`config.mk`:
```
export PLATFORM = asap7
export DESIGN_NAME = dio_cfg_sequencer_flat
export DESIGN_NICKNAME = d
export VERILOG_FILES = /design/src/rtl/dio_cfg_sequencer_if.sv /design/src/rtl/dio_cfg_sequencer.sv /design/src/flat_wrapper.sv
export SDC_FILE = /design/constraint.sdc
export NUM_CORES = 1
export LEC_CHECK = 0
export BUFFER_PORTS_ARGS = -buffer_cell BUFx2_ASAP7_75t_R
export CAP_MARGIN = 20
export CORE_MARGIN = 1.2
export CORE_UTILIZATION = 40
export CORNER = TC
export DETAILED_ROUTE_END_ITERATION = 6
export SKIP_CTS_REPAIR_TIMING = 1
export SYNTH_ARGS = -nofsm -noshare
export SYNTH_HDL_FRONTEND = slang
export SYNTH_SLANG_ARGS = --single-unit
```
`constraint.sdc`:
```
# times in ps, capacitances in fF
create_clock -name clk -period 415 [get_ports clk]
set_input_delay 83 -clock clk [delete_from_list [all_inputs] [get_ports clk]]
set_output_delay 83 -clock clk [all_outputs]
set_load 2 [all_outputs]
```
`src/rtl/dio_cfg_sequencer_if.sv`:
```
// Host command / DIO config strobe bundle for dio_cfg_sequencer.
// Latency: none, wiring only.
// Backpressure: cmd_valid/cmd_ready handshake; config_en is a strobe with no back-pressure.
interface dio_cfg_sequencer_if #(
    parameter int DWELL_W = 16
);
    logic               cmd_valid;
    logic               cmd_ready;
    logic [15:0]        cmd_data;
    logic [DWELL_W-1:0] cmd_dwell;
    logic               config_en;
    logic [15:0]        config_data;

    modport master (
        output cmd_valid, cmd_data, cmd_dwell,
        input  cmd_ready, config_en, config_data
    );

    modport slave (
        input  cmd_valid, cmd_data, cmd_dwell,
        output cmd_ready, config_en, config_data
    );
endinterface

```
`src/rtl/dio_cfg_sequencer.sv`:
```
// Buffers {dwell, config word} entries and replays them as config_en strobes spaced dwell+1 cycles apart.
// Latency: push at edge k into an empty FIFO with run=1 -> config_en in the cycle after edge k+1.
// Backpressure: cmd_ready = !full (also low while looping and busy); optional replay mode under DIO_SEQ_LOOP_EN.
module dio_cfg_sequencer #(
    parameter int DEPTH   = 8,
    parameter int DWELL_W = 16
) (
    input  logic                       clk,
    input  logic                       rst_n,
`ifdef DIO_SEQ_LOOP_EN
    input  logic                       i_loop_mode,
`endif
    input  logic                       i_run,
    input  logic                       i_abort,
    dio_cfg_sequencer_if.slave         bus,
    output logic                       o_busy,
    output logic                       o_done,
    output logic [$clog2(DEPTH+1)-1:0] o_fifo_level
);
    localparam int AW = (DEPTH > 1) ? $clog2(DEPTH) : 1;
    localparam int LW = $clog2(DEPTH + 1);

    typedef struct packed {
        logic [DWELL_W-1:0] dwell;
        logic [15:0]        data;
    } entry_t;

    typedef enum logic [1:0] {ST_IDLE, ST_ISSUE, ST_DWELL} state_t;

    state_t             r_state;
    entry_t             r_mem [DEPTH];
    logic [AW-1:0]      r_wptr, r_rptr;
    logic [LW-1:0]      r_level;
    logic               r_full;
    logic [DWELL_W-1:0] r_dwell_cnt;
    logic               r_config_en;
    logic [15:0]        r_config_data;
    logic               r_busy;
    logic               r_done;

    logic               w_loop;
    logic               w_cmd_ready;
    logic               w_push;
    logic               w_pop;
    logic               w_repush;
    logic [AW-1:0]      w_rd_ptr;
    logic [LW-1:0]      w_rem;
    logic [LW-1:0]      w_lvl_nxt;
    logic               w_more;
    entry_t             w_cmd_entry;
    entry_t             w_nxt;
    entry_t             w_wr_entry;

`ifdef DIO_SEQ_LOOP_EN
    assign w_loop = i_loop_mode;
`else
    assign w_loop = 1'b0;
`endif

    // Host may not append while a loop is replaying, so the ring stays fixed.
    assign w_cmd_ready = !r_full && !(w_loop && r_busy);
    assign w_push      = bus.cmd_valid && w_cmd_ready && !i_abort;
    assign w_pop       = (r_state == ST_ISSUE);
    assign w_repush    = w_loop && w_pop;
    assign w_rd_ptr    = r_rptr + AW'(w_pop);
    assign w_rem       = r_level - LW'(w_pop);
    assign w_lvl_nxt   = r_level - LW'(w_pop) + LW'(w_push) + LW'(w_repush);
    assign w_more      = i_run && (w_lvl_nxt != '0);

    // Next entry to issue: stored entry after the pop, else the one being written this cycle.
    always_comb begin
        w_cmd_entry.dwell = bus.cmd_dwell;
        w_cmd_entry.data  = bus.cmd_data;
        w_wr_entry        = w_repush ? r_mem[r_rptr] : w_cmd_entry;
        if (w_rem != '0)
            w_nxt = r_mem[w_rd_ptr];
        else
            w_nxt = w_wr_entry;
    end

    // FIFO pointers, level and registered full flag; abort flushes everything.
    always_ff @(posedge clk or negedge rst_n) begin
        if (!rst_n) begin
            r_wptr  <= '0;
            r_rptr  <= '0;
            r_level <= '0;
            r_full  <= 1'b0;
        end else if (i_abort) begin
            r_wptr  <= '0;
            r_rptr  <= '0;
            r_level <= '0;
            r_full  <= 1'b0;
        end else begin
            if (w_push || w_repush)
                r_wptr <= r_wptr + 1'b1;
            if (w_pop)
                r_rptr <= r_rptr + 1'b1;
            r_level <= w_lvl_nxt;
            r_full  <= (w_lvl_nxt == LW'(DEPTH));
        end
    end

    // Entry storage; no reset needed since contents are only read when counted valid.
    always_ff @(posedge clk) begin
        if (!i_abort && (w_push || w_repush))
            r_mem[r_wptr] <= w_wr_entry;
    end

    // Sequencer FSM: strobe on ISSUE, count dwell, then chain, pause or finish.
    always_ff @(posedge clk or negedge rst_n) begin
        if (!rst_n) begin
            r_state       <= ST_IDLE;
            r_dwell_cnt   <= '0;
            r_config_en   <= 1'b0;
            r_config_data <= 16'h0;
            r_busy        <= 1'b0;
            r_done        <= 1'b0;
        end else if (i_abort) begin
            r_state     <= ST_IDLE;
            r_config_en <= 1'b0;
            r_busy      <= 1'b0;
            r_done      <= 1'b0;
        end else begin
            r_config_en <= 1'b0;
            r_done      <= 1'b0;
            case (r_state)
                ST_IDLE: begin
                    if (i_run && (r_level != '0)) begin
                        r_state       <= ST_ISSUE;
                        r_config_en   <= 1'b1;
                        r_config_data <= w_nxt.data;
                        r_dwell_cnt   <= w_nxt.dwell;
                        r_busy        <= 1'b1;
                    end
                end
                ST_ISSUE, ST_DWELL: begin
                    if ((r_state == ST_DWELL) && (r_dwell_cnt > DWELL_W'(1))) begin
                        r_dwell_cnt <= r_dwell_cnt - 1'b1;
                    end else if ((r_state == ST_ISSUE) && (r_dwell_cnt != '0)) begin
                        r_state <= ST_DWELL;
                    end else if (w_more) begin
                        r_state       <= ST_ISSUE;
                        r_config_en   <= 1'b1;
                        r_config_data <= w_nxt.data;
                        r_dwell_cnt   <= w_nxt.dwell;
                    end else begin
                        // Pausing on run=0 with entries left is not a drain.
                        r_state <= ST_IDLE;
                        r_busy  <= 1'b0;
                        r_done  <= (w_lvl_nxt == '0);
                    end
                end
                default: begin
                    r_state <= ST_IDLE;
                    r_busy  <= 1'b0;
                end
            endcase
        end
    end

    assign bus.cmd_ready   = w_cmd_ready;
    assign bus.config_en   = r_config_en;
    assign bus.config_data = r_config_data;
    assign o_busy          = r_busy;
    assign o_done          = r_done;
    assign o_fifo_level    = r_level;
endmodule

```
`src/flat_wrapper.sv`:
```
// flat-port wrapper written by rule: the top's interface ports become plain ports
module dio_cfg_sequencer_flat 
#(
    parameter int DEPTH   = 8,
    parameter int DWELL_W = 16
)
  (clk, rst_n, i_run, i_abort, o_busy, o_done, o_fifo_level, bus_cmd_valid, bus_cmd_data, bus_cmd_dwell, bus_cmd_ready, bus_config_en, bus_config_data);
  dio_cfg_sequencer_if #(.DWELL_W(DWELL_W)) bus_i ();
  input  logic clk;
  input  logic rst_n;
  input  logic i_run;
  input  logic i_abort;
  output logic o_busy;
  output logic o_done;
  output logic [$clog2(DEPTH+1)-1:0] o_fifo_level;
  input wire logic [$bits(bus_i.cmd_valid)-1:0] bus_cmd_valid;
  input wire logic [$bits(bus_i.cmd_data)-1:0] bus_cmd_data;
  input wire logic [$bits(bus_i.cmd_dwell)-1:0] bus_cmd_dwell;
  output wire logic [$bits(bus_i.cmd_ready)-1:0] bus_cmd_ready;
  output wire logic [$bits(bus_i.config_en)-1:0] bus_config_en;
  output wire logic [$bits(bus_i.config_data)-1:0] bus_config_data;
  assign bus_i.cmd_valid = bus_cmd_valid;
  assign bus_i.cmd_data = bus_cmd_data;
  assign bus_i.cmd_dwell = bus_cmd_dwell;
  assign bus_cmd_ready = bus_i.cmd_ready;
  assign bus_config_en = bus_i.config_en;
  assign bus_config_data = bus_i.config_data;
  dio_cfg_sequencer #(.DEPTH(DEPTH), .DWELL_W(DWELL_W)) u_core (.clk(clk), .rst_n(rst_n), .i_run(i_run), .i_abort(i_abort), .bus(bus_i), .o_busy(o_busy), .o_done(o_done), .o_fifo_level(o_fifo_level));
endmodule
```
==> metrics.txt, run 1 <==
Worst setup SP type flip-flop; final wirelength roughly 5200 um; DP Cell Count between 1500 and 2000; number of port buffers 60; CTS tree built; Crit Path Class flip-flop to flip-flop; final worst-path cycle share a little over nine tenths; Worst Max-Slew Pin Slew approximately 160 ps; GRT Residual Overflow 0; FF-to-FF setup slack between 10 and 15 ps; commonest cells after routing, fill and taps aside AO21x1, NOR2x1, DFFHQNx1; Max VDD drop 5.044 mV; vias per cell between 8 and 9; maxcap violations 0; # setup viols final 0; leading area contributor after synthesis DFFHQNx1; # H-tree levels 1; Clock Latency Late Sink roughly 89 ps; GPL Wtd Cong 0.5543; Setup crit end kind flip-flop; row count 86; final std cells w/o fill around 1900; M3 WL 2351 um; critical path data arrival time between 400 and 500 ps; Synth Flop Type DFFHQNx1; pre-CTS setup slack around 11 ps; Area contributors post-synth DFFHQNx1, AO21x1, NOR2x1, DFFASRHQNx1, BUFx2; hpwl dp 3290 um; FFs w/ async S/R, synth between 10% and 20%; skew final roughly 8.1 ps; post-DR wirelength/cell approximately 2.8 um; Mapped Avg Cell Area around 0.13 um^2; RR Endpoint u_core.r_dwell_cnt[9]$_DFFE_PN0P_; RR Startpoint u_core.r_dwell_cnt[3]$_DFFE_PN0P_; synthesized area ~220 um^2; Pre-antenna DRT Iters 4; M2 wire length approximately 2300 um; Die ar. about 680 um^2; fillers about 2700; Unique masters post-synth between 40 and 50; RSZ-0062 raised after global routing false; total track usage 9.027%; clk sink count 304; final setup TNS 0 ps; Max FO, Critical Path 12; antenna fix cells 0; worst reg-to-reg path cell count 8; residual DRC count 0; #FFs+latches synth approximately 300; CTS Buffer Depth 3; clk root buf BUFx8; Die Span X between 20 and 30 um; Core ar. 546.7 um^2; vias 15470; Worst slew margin between 40% and 50%; final setup margin roughly 12 ps; largest net degree at the start of global routing 65; Worst Path Required 486 ps; final hold viol count 0; fin. max-slew vios 0; vias in the first global route between 10000 and 15000; first-pass GRT wire length between 7000 and 8000 um; M4 Wirelength between 500 and 600 um; Post-Syn Instances 1681; Clk pin slew, worst setup/hold paths 16 ps; nets@finish around 1700; P per Cell Area around 17000 nW/um^2; fin crit period a little over 400 ps; commonest non-fill, non-tap cell in the layout AO21x1; DRT iter0 DRCs around 440; sequential fraction of the synthesis area between 40% and 50%; fmax between 2 and 2.5 GHz; status finished clean; I/O Pins roughly 60; Synth-to-Final Area Change 5.447%; HP Class primary input to async pin; layout cell share with drive strength beyond 1 between 20% and 30%; Starting Density about 41%; YS warnings 1; post-route ant nets 0; number of buffers created by CTS 18; top cell type's share of synthesized area 33.52%; Leakage roughly 0.2 uW; die height roughly 26 um
## where the power goes
part / internal, uW / switching, uW / leakage (uW)
logic: 933 / 865 / 0.128
clock network: 331 / 306 / 0.0104
registers: 1350 / 237 / 0.0647
## logic make-up (layout without fill, tap and decap cells)
group | after synthesis | count (layout) | share of synthesized area [%]
buffers and inverters | 227 | 217 | 7.371
xor gates and xnor gates | 15 | 15 | 1.087
other | 1 | 48 | 0.01964
DFF | 304 | 304 | 41.69
AOI/OAI and AO/OA | 615 | 615 | 29.05
and+or+nand+nor | 519 | 519 | 20.79
## metal layers
layer | share of wire [%] | GRT usage (%) | up-vias
M4 | 10 | 2.282 | 63
M2 | 43 | 23.69 | 8692
M1 | - | - | 5886
M6 | 0 | 0 | 0
M5 | 1.3 | 1.204 | 2
M3 | 45 | 16.93 | 828
M7 | 0 | 0 | -
## flip-flops by register name, summed over array words and instances (netlist names)
signal,count
u_core.r_mem,256
u_core.bus.config_data,16
u_core.r_dwell_cnt,16
u_core.o_fifo_level,4
u_core.r_rptr,3
u_core.r_wptr,3
u_core.r_state,2
u_core.bus.config_en,1
u_core.o_busy,1
u_core.o_done,1
u_core.r_full,1
## cell usage after synthesis (10+ instances only)
cell type	count
OA21x2	23
OAI22x1	10
DFFHQNx1	256
NAND2x1	31
AOI21x1	25
AOI22x1	18
OA22x2	13
AND3x1	103
DFFASRHQNx1	48
OR2x2	13
OA211x2	67
BUFx2	156
AO221x1	55
AO21x1	355
OAI21x1	18
OR3x1	40
XNOR2x2	12
AO22x1	11
NOR2x1	265
AND4x1	10
INVx1	48
AND2x2	47
## how the worst max path moves through the flow
stage	start	to	slack, ps	cells past startpoint
after detailed placement	bus_cmd_valid	u_core.bus.config_data[2]$_DFFE_PN0P_	11	11
final	u_core.r_dwell_cnt[3]$_DFFE_PN0P_	u_core.r_dwell_cnt[9]$_DFFE_PN0P_	12	8
after global routing	u_core.r_dwell_cnt[3]$_DFFE_PN0P_	u_core.r_dwell_cnt[9]$_DFFE_PN0P_	6	8
after CTS	u_core.r_dwell_cnt[3]$_DFFE_PN0P_	u_core.r_dwell_cnt[9]$_DFFE_PN0P_	16	8
after global placement	bus_cmd_valid	u_core.bus.config_data[2]$_DFFE_PN0P_	10	11
after floorplan	u_core.r_state[0]$_DFFE_PN0P_	u_core.bus.config_data[4]$_DFFE_PN0P_	38	10
## critical path, cell delays in order, from the launching register on
cell and delay (ps):
DFFASRHQNx1 70, AND4x2 52, AND5x2 49, AND5x2 53, NOR2x2 38, OA21x2 42, BUFx3 31, NAND2x1 19
AO32x1 26
## area by class of cell
class                   instances  area, um^2  area share, %
multi-input cells            1149       113.4          48.30
flip-flops and latches        304       92.85          39.53
repair buffers                132       12.07          5.140
clock buffers                  27       6.590          2.806
well taps                     172       5.016          2.136
inverters                      54       2.508          1.068
tie cells                      48       2.100         0.8940
clock inverters                 4      0.2916         0.1242
## metrics by stage
stage                     power [uW]  area [um^2]  hold WS, ps  utilization (%)
final                           4026        234.9        8.484            42.96
after global placement          3396        228.0        57.75            41.70
after floorplan                 3148        224.8        55.04                -
after CTS                       4028        234.9        8.115            42.96
after global routing            4155        234.9        5.068            42.96
after detailed placement        3407        228.0        57.86            41.70
Power figures use the tool's default switching activity.
==> run 2, diff against run 1 <==
Settings changed: RECOVER_POWER set to 50.
==> metrics.txt, run 2 (synthesized netlist as in run 1, its figures left out) <==
final wirelength approximately 5200 um; I/O Pins 61; vias in the first global route 13360; Critical path buffers and inverters 1; first-pass GRT wire length a little under 8000 um; HP Class primary input to async pin; Setup crit end kind flip-flop; status finished clean; final worst-path cycle share between 90% and 100%; residual DRC count 0; fin crit period a little over 400 ps; hpwl dp about 3300 um; Worst Max-Slew Pin Slew around 260 ps; critical path data arrival time 473 ps; vias ~15000; CTS Buffer Depth 3; commonest non-fill, non-tap cell in the layout AO21x1; layout cell share with drive strength beyond 1 21.13%; final setup TNS 0 ps; Worst Path Required about 490 ps; Cell Chain, Critical Path AND4x2, AND5x2, AND5x2, NOR2x2, OA21x2, BUFx3, NAND2x1, AO32x1; total track usage about 9%; skew final between 8 and 9 ps; Max VDD drop 5.008 mV; Die ar. 675.8 um^2; die height about 26 um; vias per cell roughly 8; largest net degree at the start of global routing 65; number of flip-flops in the largest register 256; P per Cell Area approximately 17000 nW/um^2; # setup viols final 0; Clock Latency Late Sink approximately 90 ps; CP max stage delay approximately 70 ps; maxcap violations 0; post-route ant nets 0; final setup margin around 12 ps; Worst slew margin approximately 18%; Top reg by flops u_core.r_mem; Pre-antenna DRT Iters 4; RR Startpoint u_core.r_dwell_cnt[3]$_DFFE_PN0P_; worst reg-to-reg path cell count 8; number of buffers created by CTS 18; pre-CTS setup slack 10.62 ps; # H-tree levels 1; Die Span X 26.00 um; Clk pin slew, worst setup/hold paths 16 ps; clk sink count a little over 300; Slowest-stage cell, CP DFFASRHQNx1; Starting Density about two fifths; Top delay family on crit path simple AND/OR/NAND/NOR gates; clk root buf BUFx8; antenna fix cells 0; fmax between 2 and 2.5 GHz; number of port buffers 60; final hold viol count 0; Synth-to-Final Area Change 5.132%; nets@finish about 1700; Max FO, Critical Path 12; most used cell, CP AND5x2; RSZ-0062 raised after global routing false; Crit Path Class flip-flop to flip-flop; DRT iter0 DRCs 430; fin. max-slew vios 0; commonest cells after routing, fill and taps aside AO21x1, NOR2x1, DFFHQNx1; Core ar. ~550 um^2; GRT Residual Overflow 0; FF-to-FF setup slack approximately 12 ps; row count 86; RR Endpoint u_core.r_dwell_cnt[9]$_DFFE_PN0P_; CTS tree built; GPL Wtd Cong around 0.55; post-DR wirelength/cell about 2.8 um; Worst setup SP type flip-flop; Leakage approximately 0.2 uW
-- run 2: changes by cell type in the layout (fill, tap and decap cells not counted) --
cell    previous run  this run
AND2x4             1         0
BUFx10             4         2
BUFx2             64        76
BUFx3             50        44
AND2x2            47        48
BUFx6f            20        16
-- run 2: per-stage QoR --
| stage | cell area (um^2) | std cells | hold WS (ps) | total power (uW) | utilization (%) |
|---|---|---|---|---|---|
| finish | 234.2 | 1890 | 8.126 | 4022 | 42.83 |
| global route | 234.2 | 1890 | 4.947 | 4151 | 42.83 |
| CTS | 234.9 | 1890 | 8.115 | 4028 | 42.96 |
| detailed placement | 228.0 | 1859 | 57.86 | 3407 | 41.70 |
| global placement | 228.0 | 1859 | 57.75 | 3396 | 41.70 |
| floorplan | 224.8 | 1728 | 55.04 | 3148 | - |
-- run 2: layout make-up --
cell class | instances | area (um^2)
multi-input combinational | 1149 | 113.4
clock inverter | 4 | 0.2916
sequential | 304 | 92.85
clock buffer | 27 | 6.590
timing repair buffer | 132 | 11.43
tie | 48 | 2.100
fill | 2683 | 312.5
inverter | 54 | 2.508
tap | 172 | 5.016
-- run 2: where the power goes --
| group | internal [uW] | leakage [uW] | switching (uW) | total, uW |
|---|---|---|---|---|
| logic | 931 | 0.125 | 864 | 1800 |
| clock network | 331 | 0.0104 | 306 | 637 |
| registers | 1350 | 0.0647 | 237 | 1590 |
| total | 2610 | 0.200 | 1410 | 4020 |
-- run 2: how the worst max path moves through the flow --
stage	start	endpoint	slack, ps	cells after the start
2_1_floorplan	u_core.r_state[0]$_DFFE_PN0P_	u_core.bus.config_data[4]$_DFFE_PN0P_	38	10
3_3_place_gp	bus_cmd_valid	u_core.bus.config_data[2]$_DFFE_PN0P_	10	11
3_5_place_dp	bus_cmd_valid	u_core.bus.config_data[2]$_DFFE_PN0P_	11	11
4_1_cts	u_core.r_dwell_cnt[3]$_DFFE_PN0P_	u_core.r_dwell_cnt[9]$_DFFE_PN0P_	16	8
5_1_grt	u_core.r_dwell_cnt[3]$_DFFE_PN0P_	u_core.r_dwell_cnt[9]$_DFFE_PN0P_	6	8
6_report	u_core.r_dwell_cnt[3]$_DFFE_PN0P_	u_core.r_dwell_cnt[9]$_DFFE_PN0P_	12	8
-- run 2: routing by layer --
metal	up-vias	GRT usage (%)	wire, um
M5	2	1.204	73
M7	-	0	0
M6	0	0	0
M2	8654	23.69	2280
M3	816	16.93	2357
M4	70	2.282	514
M1	5886	-	-
-- run 2: worst register-to-register path, delay by kind of cell, from the launching register on --
| family | cells | stage delay [ps] |
|---|---|---|
| compound gates | 2 | 70 |
| buf+inv | 1 | 31 |
| flops | 1 | 70 |
| simple gates | 5 | 214 |
==> run 3, diff against run 2 <==
Settings changed: ABC_AREA set to 1.
==> metrics.txt, run 3 <==
vias per cell roughly 7; fillers 2842; sequential fraction of the synthesis area about 40%; Core Util, Final 43.39%; layout cell share with drive strength beyond 1 between 15 and 20%; number of flip-flops in the largest register ~260; GPL Wtd Cong between 0.5 and 0.6; CTS tree built; I/O Pins 61; row count 88; antenna fix cells 0; Setup crit end kind flip-flop; skew final between 9 and 10 ps; Die Span X between 20 and 30 um; Top reg by flops u_core.r_mem; largest net degree at the start of global routing 65; fmax 2.487 GHz; maxcap violations 0; Worst slew margin -10.31%; DRT iter0 DRCs between 200 and 250; Pre-antenna DRT Iters 4; hpwl dp approximately 3000 um; Leakage around 0.22 uW; final worst-path cycle share between 90% and 100%; total track usage about 8.0%; Unique masters post-synth 35; FFs w/ async S/R, synth between 10% and 20%; Worst Max-Slew Pin Slew 353.0 ps; # setup viols final 0; Clock Latency Late Sink around 89 ps; number of port buffers 60; CTS Buffer Depth 3; clk sink count ~300; residual DRC count 0; final setup TNS 0 ps; nets@finish around 1900; Synth-to-Final Area Change 6.245%; Max FO, Critical Path 17; commonest cells after routing, fill and taps aside NOR2x1, DFFHQNx1, AO21x1; top cell type's share of synthesized area 31.94%; Mapped Avg Cell Area 0.1252 um^2; commonest non-fill, non-tap cell in the layout NOR2x1; HP Class primary input to flip-flop; final hold viol count 0; Area contributors post-synth DFFHQNx1, NOR2x1, AO21x1, NAND2x1, DFFASRHQNx1; RSZ-0062 raised after global routing false; Die ar. 706.0 um^2; clk root buf BUFx8; Worst Path Required approximately 480 ps; failing checks slew limit; post-DR wirelength/cell 2.235 um; top-count cell post-synth NOR2x1; fin. max-slew vios 130; Worst setup SP type flip-flop; critical path data arrival time around 470 ps; Clk pin slew, worst setup/hold paths around 19 ps; number of buffers created by CTS 18; Post-Syn Instances ~1900; fin crit period slightly above 400 ps; Multi-input gate area ~120 um^2; Synth Flop Type DFFHQNx1; # H-tree levels 1; Max VDD drop between 6 and 7 mV; FF/Latch Area approximately 93 um^2; Core ar. roughly 570 um^2; first-pass GRT wire length approximately 7400 um; Starting Density 40.84%; synthesized area roughly 230 um^2; vias 15010; die height approximately 27 um; #FFs+latches synth slightly above 300; leading area contributor after synthesis DFFHQNx1; post-route ant nets 0; GRT Residual Overflow 0; Crit Path Class flip-flop to flip-flop; status finished, violations left; YS warnings 1; final wirelength between 4000 and 5000 um; vias in the first global route around 14000; commonest cells in the synthesized netlist NOR2x1, DFFHQNx1, AO21x1; P per Cell Area 16580 nW/um^2; design area around 250 um^2; Placed Area ~240 um^2
[run 3: cell count changes after synthesis, moves of 24 or more]
cell,before,now
BUFx2,156,117
AO221x1,55,1
AO21x1,355,237
OR3x1,40,8
INVx1,48,187
AND3x1,103,16
OAI21x1,18,148
OA21x2,23,128
OA211x2,67,0
NOR2x1,265,289
NAND2x1,31,235
AOI21x1,25,72
[run 3: cells by family after synthesis]
| kind of cell | count (synthesis) | synth area share (%) |
|---|---|---|
| XOR/XNOR | 13 | 0.8921 |
| other | 1 | 0.01872 |
| AND/OR/NAND/NOR | 621 | 24.51 |
| buffers and inverters | 324 | 7.904 |
| AO/OA/AOI/OAI | 604 | 26.95 |
| flip-flops | 304 | 39.73 |
[run 3: final timing paths]
check | slack, ps | to | from | depth (start not counted)
max in group asynchronous | 324 | u_core.bus.config_data[3]$_DFFE_PN0P_ | rst_n | 1
hold reg to reg | 57 | u_core.o_busy$_DFFE_PN0P_ | u_core.o_busy$_DFFE_PN0P_ | 1
hold / removal | 19 | u_core.r_mem[3][8]$_DFFE_PP_ | bus_cmd_data[8] | 2
setup / recovery | 13 | u_core.bus.config_data[3]$_DFFE_PN0P_ | u_core.r_state[1]$_DFFE_PN0P_ | 11
min in group asynchronous | 36 | u_core.r_dwell_cnt[5]$_DFFE_PN0P_ | rst_n | 1
setup reg to reg | 13 | u_core.bus.config_data[3]$_DFFE_PN0P_ | u_core.r_state[1]$_DFFE_PN0P_ | 11
[run 3: critical path, stage by stage, from the launching register on]
cell and delay [ps]:
DFFASRHQNx1 85, NAND2x2 37, NOR2x1 28, OAI21x1 22
NOR2x1 28, NAND3x1 23, NAND2x1 21, AOI21x1 22
OAI21x1 32, BUFx6f 40, NAND2x1 15, OA21x2 23
[run 3: stage by stage]
step | cells | power, uW | hold WS [ps] | worst slack [ps]
2_1_floorplan | 1914 | 3202 | 54.73 | 23.57
3_3_place_gp | 2068 | 3510 | 58.20 | 28.48
3_5_place_dp | 2068 | 3521 | 57.73 | 20.68
4_1_cts | 2098 | 4144 | 14.68 | 16.10
5_1_grt | 2098 | 4284 | 12.96 | 0.7527
6_report | 2098 | 4117 | 18.69 | 12.95
[run 3: power by group]
part	switching (uW)	internal (uW)	leakage (uW)
logic	1280	850	0.141
clock network	308	326	0.0103
registers	135	1220	0.0639
total	1720	2400	0.215
[run 3: area by class of cell]
class / instances / area share (%)
clock buffers: 25 / 2.578
repair buffers: 106 / 4.210
well taps: 176 / 2.067
flip-flops and latches: 304 / 37.39
inverters: 196 / 3.541
multi-input cells: 1238 / 49.20
clock inverters: 5 / 0.1703
tie cells: 48 / 0.8456
[run 3: metal layers]
layer  part of all wire [%]  global-route usage (%)  wire length, um  vias up
M7                        0                       0                0        -
M6                        0                       0                0        0
M5                      1.9                   1.303               89        0
M4                      6.8                   1.605              319       63
M3                       45                   15.09             2105      522
M2                       46                   21.04             2174     8407
M1                        -                       -                -     6019
